<file path="src/rtl/nfc_stream_pkg.sv">
// Shared definitions for the NAND read-data stream stages.
//   - state_t      : packer FSM encoding (IDLE/PACK/FLUSH/DRAIN)
//   - KEEP16_FULL  : both bytes of a 16-bit beat valid
//   - KEEP16_LOW   : only the low byte of a 16-bit beat valid
//   - LEN_WIDTH_DEFAULT : default width of byte-length fields
package nfc_stream_pkg;

  localparam int LEN_WIDTH_DEFAULT = 16;

  localparam logic [1:0] KEEP16_FULL = 2'b11;
  localparam logic [1:0] KEEP16_LOW  = 2'b01;

  typedef enum logic [1:0] {
    ST_IDLE,
    ST_PACK,
    ST_FLUSH,
    ST_DRAIN
  } state_t;

endpackage

</file>
<file path="src/rtl/nfc_stream_out_reg.sv">
// 32-bit registered stream output stage with valid/ready hold.
// Ports:
//   clk, reset      : clock, synchronous active-high reset
//   load            : capture load_* into the register (only when free)
//   load_data/keep/last : word to present downstream
//   m_ready         : downstream ready
//   m_valid/data/keep/last : registered stream output
//   free            : register can take a new word this cycle
module nfc_stream_out_reg (
  input  logic        clk,
  input  logic        reset,
  input  logic        load,
  input  logic [31:0] load_data,
  input  logic [3:0]  load_keep,
  input  logic        load_last,
  input  logic        m_ready,
  output logic        m_valid,
  output logic [31:0] m_data,
  output logic [3:0]  m_keep,
  output logic        m_last,
  output logic        free
);

  // Empty, or the current word leaves on this edge.
  assign free = !m_valid || m_ready;

  // NOTE: sequential state uses non-blocking assignments so every register
  // samples pre-edge values, independent of block ordering.
  always_ff @(posedge clk) begin
    if (reset) begin
      m_valid <= 1'b0;
      m_data  <= '0;
      m_keep  <= '0;
      m_last  <= 1'b0;
    end else if (load) begin
      m_valid <= 1'b1;
      m_data  <= load_data;
      m_keep  <= load_keep;
      m_last  <= load_last;
    end else if (m_ready) begin
      // Payload is left as-is; only valid drops after the handshake.
      m_valid <= 1'b0;
    end
  end

endmodule

</file>
<file path="src/rtl/nfc_rd_stream_packer.sv">
// Packs the 16-bit NAND read stream into 32-bit little-endian words,
// enforces the expected transfer length and reports count/error/done.
// Ports:
//   clk, reset              : clock, synchronous active-high reset
//   start, expected_bytes   : arm a transfer (IDLE only); 0 = no length check
//   s_valid/ready/data/keep/last : 16-bit input stream
//   m_valid/ready/data/keep/last : 32-bit output stream
//   busy          : not IDLE
//   done          : one-cycle completion pulse
//   byte_count    : bytes accepted this transfer (saturating)
//   length_error  : sticky length/keep error, cleared on start
module nfc_rd_stream_packer
  import nfc_stream_pkg::*;
#(
  parameter int LEN_WIDTH = LEN_WIDTH_DEFAULT
) (
  input  logic                 clk,
  input  logic                 reset,
  input  logic                 start,
  input  logic [LEN_WIDTH-1:0] expected_bytes,
  input  logic                 s_valid,
  output logic                 s_ready,
  input  logic [15:0]          s_data,
  input  logic [1:0]           s_keep,
  input  logic                 s_last,
  output logic                 m_valid,
  input  logic                 m_ready,
  output logic [31:0]          m_data,
  output logic [3:0]           m_keep,
  output logic                 m_last,
  output logic                 busy,
  output logic                 done,
  output logic [LEN_WIDTH-1:0] byte_count,
  output logic                 length_error
);

  state_t               state;
  logic [LEN_WIDTH-1:0] exp_len;
  logic [15:0]          hold;
  logic                 hold_valid;
  logic                 input_ended;

  logic                 out_free;
  logic                 accept;
  logic [1:0]           beat_bytes;
  logic                 bad_keep;
  logic [LEN_WIDTH:0]   sum;
  logic [LEN_WIDTH-1:0] next_count;
  logic                 reach;
  logic                 final_beat;
  logic                 emit;
  logic                 load;
  logic [31:0]          word_data;
  logic [3:0]           word_keep;

  // Ready in PACK follows only the output register, never the input beat.
  assign s_ready = ((state == ST_PACK) && out_free) || (state == ST_DRAIN);
  assign accept  = s_valid && s_ready;

  // NOTE: every signal gets a default at the top of always_comb so no path
  // leaves it unassigned, which would infer a latch.
  always_comb begin
    beat_bytes = 2'd0;
    bad_keep   = 1'b0;
    word_data  = '0;
    word_keep  = '0;
    emit       = 1'b0;

    case (s_keep)
      2'b00:      beat_bytes = 2'd0;
      KEEP16_LOW: begin
        // A single trailing byte is only legal on the last beat.
        beat_bytes = s_last ? 2'd1 : 2'd2;
        bad_keep   = !s_last;
      end
      default: begin
        beat_bytes = 2'd2;
        bad_keep   = (s_keep != KEEP16_FULL);
      end
    endcase

    sum        = {1'b0, byte_count} + (LEN_WIDTH+1)'(beat_bytes);
    next_count = sum[LEN_WIDTH] ? '1 : sum[LEN_WIDTH-1:0];
    // Count may step past an odd expected length, hence >=.
    reach      = (exp_len != '0) && (next_count >= exp_len);
    final_beat = s_last || reach;

    if (beat_bytes == 2'd1) begin
      emit = 1'b1;
      if (hold_valid) begin
        word_data = {8'h00, s_data[7:0], hold};
        word_keep = 4'b0111;
      end else begin
        word_data = {24'h0, s_data[7:0]};
        word_keep = 4'b0001;
      end
    end else if (beat_bytes == 2'd2) begin
      if (hold_valid) begin
        emit      = 1'b1;
        word_data = {s_data, hold};
        word_keep = 4'b1111;
      end else if (final_beat) begin
        emit      = 1'b1;
        word_data = {16'h0, s_data};
        word_keep = 4'b0011;
      end
    end else if (final_beat) begin
      // Empty last beat: flush whatever is held (possibly nothing).
      emit = 1'b1;
      if (hold_valid) begin
        word_data = {16'h0, hold};
        word_keep = 4'b0011;
      end
    end

    load = (state == ST_PACK) && accept && emit;
  end

  nfc_stream_out_reg u_out_reg (
    .clk       (clk),
    .reset     (reset),
    .load      (load),
    .load_data (word_data),
    .load_keep (word_keep),
    .load_last (final_beat),
    .m_ready   (m_ready),
    .m_valid   (m_valid),
    .m_data    (m_data),
    .m_keep    (m_keep),
    .m_last    (m_last),
    .free      (out_free)
  );

  always_ff @(posedge clk) begin
    if (reset) begin
      state        <= ST_IDLE;
      exp_len      <= '0;
      // NOTE: the holding register data is reset too, not only its valid
      // flag, so no stale half-word can ever be observed after reset.
      hold         <= '0;
      hold_valid   <= 1'b0;
      input_ended  <= 1'b0;
      byte_count   <= '0;
      length_error <= 1'b0;
      busy         <= 1'b0;
      done         <= 1'b0;
    end else begin
      done <= 1'b0;
      case (state)
        ST_IDLE: begin
          if (start) begin
            exp_len      <= expected_bytes;
            byte_count   <= '0;
            length_error <= 1'b0;
            hold_valid   <= 1'b0;
            busy         <= 1'b1;
            state        <= ST_PACK;
          end
        end
        ST_PACK: begin
          if (accept) begin
            byte_count <= next_count;
            if (bad_keep) length_error <= 1'b1;
            if (final_beat) begin
              // Short: last before the expected length. Long: length met
              // while the source still has beats to send.
              if (s_last && (exp_len != '0) && (next_count < exp_len))
                length_error <= 1'b1;
              if (reach && !s_last)
                length_error <= 1'b1;
              hold_valid  <= 1'b0;
              input_ended <= s_last;
              state       <= ST_FLUSH;
            end else if (beat_bytes == 2'd2) begin
              if (hold_valid) begin
                hold_valid <= 1'b0;
              end else begin
                hold       <= s_data;
                hold_valid <= 1'b1;
              end
            end
          end
        end
        ST_FLUSH: begin
          // Only the final word can be in the output register here.
          if (m_valid && m_ready) begin
            if (input_ended) begin
              done  <= 1'b1;
              busy  <= 1'b0;
              state <= ST_IDLE;
            end else begin
              state <= ST_DRAIN;
            end
          end
        end
        ST_DRAIN: begin
          if (accept && s_last) begin
            done  <= 1'b1;
            busy  <= 1'b0;
            state <= ST_IDLE;
          end
        end
        default: state <= ST_IDLE;
      endcase
    end
  end

endmodule

</file>
<file path="config.mk">
export PLATFORM = ihp-sg13g2
export DESIGN_NAME = nfc_rd_stream_packer
export DESIGN_NICKNAME = d
export VERILOG_FILES = /design/src/rtl/nfc_stream_pkg.sv /design/src/rtl/nfc_stream_out_reg.sv /design/src/rtl/nfc_rd_stream_packer.sv
export SDC_FILE = /design/constraint.sdc
export NUM_CORES = 1
export LEC_CHECK = 0
export ABC_AREA = 0
export ABC_CLOCK_PERIOD_IN_PS = 2280
export BUFFER_PORTS_ARGS = -buffer_cell sg13g2_buf_2
export CAP_MARGIN = 20
export CORE_MARGIN = 25
export CORE_UTILIZATION = 50
export DETAILED_ROUTE_END_ITERATION = 8
export PLACE_DENSITY_LB_ADDON = 0.25
export SYNTH_ARGS = -nofsm -noshare
export SYNTH_HDL_FRONTEND = slang
export SYNTH_SLANG_ARGS = --single-unit
</file>
<file path="constraint.sdc">
create_clock -name clk -period 2.28 [get_ports clk]
set_input_delay 0.456 -clock clk [delete_from_list [all_inputs] [get_ports clk]]
set_output_delay 0.456 -clock clk [all_outputs]
set_load 0.1 [all_outputs]
</file>
==> flow_summary.yaml, run 1 <==
global_route:
  antenna_found_initial: 0
  grt_pass1_wl_um: 36200
  grt-ovfl-total: 0
  track_usage_pct: 8.38
  grt_max_degree: 17
  grt_pass1_vias: 5545
clock_tree:
  cts_tree: "done"
  cts_sinks: 93
  htreeDepth: 4
  numCtsBuffers: 17
  clockBufferDepth: 2
  cts_root_buffer: "buf_8"
  clkLatencyLatePin_ns: 0.30
  clk_pin_slew_worst_paths_ns: 0.03
cells_and_area:
  diodes: 0
  nets: 1006
  seqCellArea_um2: 4580
  fin_cells: 979
  n_fill_cell: 1024
  layout-drive-gt1-share_pct: 18.8
  multi_input_area_um2: 4890
  area_growth_pct: 28.8
  final_core_util_pct: 66.4
route:
  wl_metal2_um: 12600
  route.detailed.drc: 0
  drtIter0Drc: 382
  via_per_inst: 5.88
  avgRoutedWirePerCell_um: 24.4
  wl_metal3_um: 10400
  wl_um: 23900
  wl_metal4_um: 882
  first_pass_iters: 4
  drtAntennaViolNets: 0
  vias: 5753
worst_hold_path:
  worstHoldPathType: "flip-flop to flip-flop"
  holdCritStartpoint: "u_out_reg.m_data[24]"
synthesis:
  syn_area_um2: 10300
  synth_seq_cells: 93
  synth_ff_type: "dfrbpq_1"
  synth_cells: 697
  ys_seq_area_share_pct: 44.4
  synth.distinct_cells: 37
  syn_avg_cell_area_um2: 14.7
  ys_warn_count: 1
critical_path:
  worst_path_max_delay_cell: "nor3_1"
  crit_fanout: 8
  cp_cell_sequence: "buf_2 > o21ai_1 > a21oi_2 > buf_8 > buf_8 > nand2_1 > nor3_1 > nor4_2 > nor4_2 > nand3_1 > o21ai_1 > buf_2 > o21ai_1 > buf_8 > buf_16 > buf_8 > nand2b_1 > a21oi_2"
  critPathMostFrequentCell: "buf_8"
  cp.required_ns: 2.46
  path_class: "input port to flip-flop"
  critical_path.startpoint: "s_keep[1]"
  start_kind: "input port"
  crit_buf_inv: 7
  cpPeakStageDelay_ns: 0.26
  crit_family: "simple AND/OR/NAND/NOR gates"
  crit_path_end_kind: "flip-flop"
  worst_ep_arrival_time_ns: 2.41
  reg2reg_slack_ns: 0.07
  reg2reg_from: "byte_count[6]"
die:
  core_um2: 19900
  die_x_um: 193
  die_area_um2: 37400
  num_tap_cells: 0
  io_pins: 98
  die_h_um: 193
  start_util_pct: 51.5
  rows: 37
pwr:
  p_per_area_nw_per_um2: 338
  vdd_ir_drop_max_mv: 6.47
  clock_power_share_pct: 36.6
  combPwrFrac_pct: 11.5
  power.total_mw: 4.47
  p_int_mw: 3.59
  pwr-share-seq_pct: 51.9
  power.leakage_nw: 497
  swShare_pct: 19.7
  switching_power_uw: 881
timing:
  setup_viol: 0
  setup_ws_ns: 0.0485
  hold_viol_final: 0
  finalSetupTns_ns: 0
  fin_crit_sh_pct: 97.9
  relSlewSlack_pct: 89.0
  rsz0062_at_grt: "true"
  drv_fanout: 1
  finalMaxSlewViolations: 0
  skew_ns: 0.0147
  finalCriticalPeriod_ns: 2.23
  worstMarginPinSlew_ns: 0.275
  max_freq_mhz: 448
placed_design:
  dpl.cell_count: 935
  place_ws_ns: -0.333
  finalWeightedCongestion: 0.531
  port_buffers: 97
  place_hpwl_um: 18800
status:
  violations: "fanout limit"
  status: "finished, violations left"
job:
  drv_cap: 0
==> sequential cells by signal, summed over array words and instances, names as in the netlist <==
name and flops:
u_out_reg.m_valid 1, u_out_reg.m_last 1, input_ended 1, u_out_reg.m_keep 4, hold 16, hold_valid 1, byte_count 16, exp_len 16
state 2, length_error 1, done 1, u_out_reg.m_data 32, busy 1
==> timing repair <==
| action | CTS | global route |
|---|---|---|
| setup buffers | 3 | 10 |
| pin swaps | 2 | 28 |
| gates resized for setup | 0 | 30 |
| hold buffers | 0 | 0 |
| endpoints found under the setup margin | 2 | 56 |
| hold endpoints to repair | 0 | 0 |
==> kinds of logic after synthesis <==
logic type	after synthesis	share of synthesized area [%]
xor+xnor	5	0.707
mux	7	1.25
simple gates	313	27.0
flops	93	44.4
buf+inv	88	8.74
other cells	1	0.0707
compound gates	190	17.8
==> layer usage <==
metal | GRT usage, % | share of wire, %
Metal2 | 21.1 | 53
Metal5 | 0 | 0.054
Metal3 | 13.2 | 44
Metal4 | 0.121 | 3.7
==> cell usage in the layout (no fill, tap or decap), types with 2 or more instances in the layout <==
master / instances
buf_2: 110
buf_1: 107
a21oi_1: 103
tiehi: 93
nand2_1: 92
dfrbpq_1: 81
nand2b_1: 50
o21ai_1: 48
nand3_1: 44
nor2_1: 36
inv_1: 25
a22oi_1: 20
nand4_1: 17
buf_16: 17
buf_8: 14
nor3_1: 12
dfrbpq_2: 12
nor4_1: 10
nor2b_1: 9
a21o_1: 8
and2_1: 7
mux2_1: 6
a221oi_1: 6
and3_1: 5
nor4_2: 5
buf_4: 5
nor3_2: 4
a21oi_2: 4
nand3b_1: 4
xor2_1: 3
nand2_2: 3
nor2_2: 3
nor2b_2: 2
nand2b_2: 2
xnor2_1: 2
and4_1: 2
or3_1: 2
or4_1: 2
==> synth_stat cells, types with 3 or more instances <==
cell type	n	area (um2)
nor2b_1	10	90.7
dfrbpq_1	93	4560
inv_1	22	120
nand2_1	95	689
buf_1	36	261
nand3b_1	4	50.8
nor2_1	37	269
buf_4	5	72.6
and2_1	7	63.5
nand3_1	44	399
mux2_1	6	109
nor3_1	14	127
a21oi_1	106	962
a21o_1	9	114
xor2_1	3	43.5
buf_2	10	90.7
nand4_1	17	185
o21ai_1	48	435
buf_8	15	354
a22oi_1	20	217
a221oi_1	6	87.1
nand2b_1	50	454
nor4_1	13	142
and3_1	6	76.2
==> layout make-up <==
class / instances / area share, %
Multi-Input combinational cell: 515 / 37.0
Sequential cell: 93 / 34.6
Timing Repair Buffer: 224 / 16.0
Clock buffer: 29 / 6.32
Tie cell: 93 / 5.10
Inverter: 22 / 0.905
Clock inverter: 3 / 0.123
==> final timing paths <==
path / depth (start not counted) / end
worst min register to register: 2 / u_out_reg.m_data[24]
worst max-delay path: 18 / u_out_reg.m_data[29]
worst max register to register: 16 / u_out_reg.m_data[29]
worst min-delay path: 2 / u_out_reg.m_data[24]
==> power by group through the flow <==
stage | Combinational [mW] | Clock, mW | Sequential (mW)
final | 0.515 | 1.64 | 2.32
after global routing | 0.558 | 1.72 | 2.32
after CTS | 0.494 | 1.66 | 2.32
after detailed placement | 0.490 | 0 | 2.34
after global placement | 0.481 | 0 | 2.34
after floorplan | 0.279 | 0 | 2.41
==> metrics by stage <==
stage	hold slack [ns]	area (um2)
global placement	0.289	12100
finish	0.301	13200
global route	0.300	13200
floorplan	0.278	11000
CTS	0.295	13000
detailed placement	0.294	12100
==> tightest hold or removal path, delay by kind of cell, from the launching register on <==
family          cells  cell delay, ns
compound gates      1            0.05
simple gates        1            0.04
flops               1            0.17
Note: power is estimated with default switching activity, not from simulation.
==> run 2, diff against run 1 <==
--- a/config.mk
+++ b/config.mk
@@ -13,6 +13,7 @@
 export CORE_UTILIZATION = 50
 export DETAILED_ROUTE_END_ITERATION = 8
 export PLACE_DENSITY_LB_ADDON = 0.25
+export SETUP_SLACK_MARGIN = 0.2
 export SYNTH_ARGS = -nofsm -noshare
 export SYNTH_HDL_FRONTEND = slang
 export SYNTH_SLANG_ARGS = --single-unit
==> run 2 against run 1 <==
  * First-iteration DRC count fell by 6.3%
  * Largest cell class unchanged
  * The flow finishes with violations (fanout limit, setup timing)
  * Worst setup slack got worse by 0.094 ns
  * Flip-flop and latch count unchanged
  * Register-to-register slack got worse by 0.12 ns
  * Non-clock buffer count grew 49
  * Clock skew is 0.0058 ns lower
  * Critical endpoint is now u_out_reg.m_data[4]
==> flow_summary.yaml, run 2 (synthesis gave the netlist of run 1 again) <==
timing:
  max_freq_mhz: 430
  setup_ws_ns: -0.0455
  finalCriticalPeriod_ns: 2.33
  finalSetupTns_ns: -0.174
  hold_viol_final: 0
  hold_ws_ns: 0.301
  worstMarginPinSlew_ns: 0.333
  skew_ns: 0.00892
  fin_crit_sh_pct: 102
  relSlewSlack_pct: 86.7
  drv_fanout: 1
  rsz0062_at_grt: "true"
  finalMaxSlewViolations: 0
  setup_viol: 14
die:
  die_area_um2: 37400
  core_um2: 19900
  start_util_pct: 51.5
  num_tap_cells: 0
  die_h_um: 193
  die_x_um: 193
  io_pins: 98
  rows: 37
cells_and_area:
  diodes: 0
  n_fill_cell: 940
  largest_register: "u_out_reg.m_data"
  fin_cells: 1028
  largest_reg_flops: 32
  stdcell_area_um2: 14000
  layout_common_cells: "134 x buf_1, 122 x buf_2, 93 x tiehi"
  layout-drive-gt1-share_pct: 23.5
  nets: 1055
  final_common_cell: "buf_1"
  final_core_util_pct: 70.4
  area_growth_pct: 36.7
worst_hold_path:
  holdPathStages: 2
  whs_endpoint: "u_out_reg.m_data[27]"
  holdCritStartpoint: "u_out_reg.m_data[27]"
  worstHoldPathType: "flip-flop to flip-flop"
critical_path:
  timing.rr.end: "u_out_reg.m_data[4]"
  worst_ep_arrival_time_ns: 2.49
  reg2regPathDepth: 18
  cp.required_ns: 2.45
  crit_fanout: 8
  reg2reg_from: "byte_count[7]"
  start_kind: "flip-flop"
  crit_path_end_kind: "flip-flop"
  path_class: "flip-flop to flip-flop"
  reg2reg_slack_ns: -0.05
pwr:
  pwr-share-seq_pct: 51.1
  clock_power_share_pct: 36.2
  p_int_mw: 3.63
  switching_power_uw: 914
  power.leakage_nw: 469
  power.total_mw: 4.55
  combPwrFrac_pct: 12.7
  swShare_pct: 20.1
  vdd_ir_drop_max_mv: 12.2
  p_per_area_nw_per_um2: 324
global_route:
  grt-ovfl-total: 0
  antenna_found_initial: 0
  grt_pass1_wl_um: 39400
  grt_pass1_vias: 5974
  grt_max_degree: 17
  track_usage_pct: 9.21
clock_tree:
  clockBufferDepth: 2
  numCtsBuffers: 17
  clk_pin_slew_worst_paths_ns: 0.03
  cts_tree: "done"
  cts_sinks: 93
  htreeDepth: 4
  cts_root_buffer: "buf_8"
  clkLatencyLatePin_ns: 0.30
status:
  status: "finished, violations left"
  violations: "fanout limit, setup timing"
route:
  first_pass_iters: 5
  route.detailed.drc: 0
  wl_um: 26100
  drtIter0Drc: 358
  avgRoutedWirePerCell_um: 25.4
  via_per_inst: 5.90
  vias: 6068
  drtAntennaViolNets: 0
placed_design:
  finalWeightedCongestion: 0.535
  dpl.cell_count: 937
  place_hpwl_um: 19300
  place_ws_ns: -0.332
  port_buffers: 97
  place_area_um2: 12100
job:
  drv_cap: 0
[run 2: worst max-delay path by stage]
| stage | start | slack (ns) | cells past startpoint | end |
|---|---|---|---|---|
| floorplan | s_keep[1] | 0.06 | 15 | u_out_reg.m_data[16] |
| global placement | s_keep[1] | -0.19 | 16 | u_out_reg.m_data[28] |
| detailed placement | s_keep[1] | -0.33 | 15 | u_out_reg.m_data[28] |
| CTS | byte_count[6] | 0.12 | 17 | u_out_reg.m_data[28] |
| global route | byte_count[7] | -0.16 | 18 | u_out_reg.m_data[4] |
| finish | byte_count[7] | -0.05 | 18 | u_out_reg.m_data[4] |
[run 2: metal layers]
layer	routed length, um	global-route usage, %
Metal2	13200	22.8
Metal3	11400	14.7
Metal4	1440	0.157
Metal5	24	0
[run 2: cell type report]
class                   count  area (um2)  area share [%]
flip-flops and latches     93        4580            32.6
inverters                  22         120           0.853
clock buffers              29         836            5.96
repair buffers            273        2760            19.6
multi-input cells         515        5050            36.0
tie cells                  93         675            4.81
clock inverters             3        16.3           0.116
[run 2: critical path: stages, from the launching register on]
cell	delay (ns)
dfrbpq_2	0.19
nand4_1	0.14
buf_2	0.12
nand2b_2	0.14
nor3_2	0.19
buf_2	0.13
buf_2	0.08
nand2_2	0.05
a22oi_1	0.13
a221oi_1	0.14
o21ai_1	0.12
o21ai_1	0.07
buf_2	0.11
o21ai_1	0.11
buf_2	0.13
buf_8	0.10
buf_16	0.08
o21ai_1	0.07
a21oi_1	0.10
[run 2: what timing repair did]
item	in CTS	in global routing
setup buffers	43	16
pin swaps	36	30
gates resized for setup	45	58
hold buffers	0	0
setup endpoints to repair	56	59
endpoints found under the hold margin	0	0
[run 2: power by group through the flow]
stage | logic [mW] | clock network, mW | registers [mW]
6_report | 0.579 | 1.65 | 2.32
5_1_grt | 0.624 | 1.74 | 2.33
3_3_place_gp | 0.475 | 0 | 2.34
2_1_floorplan | 0.294 | 0 | 2.41
4_1_cts | 0.528 | 1.67 | 2.32
3_5_place_dp | 0.487 | 0 | 2.34
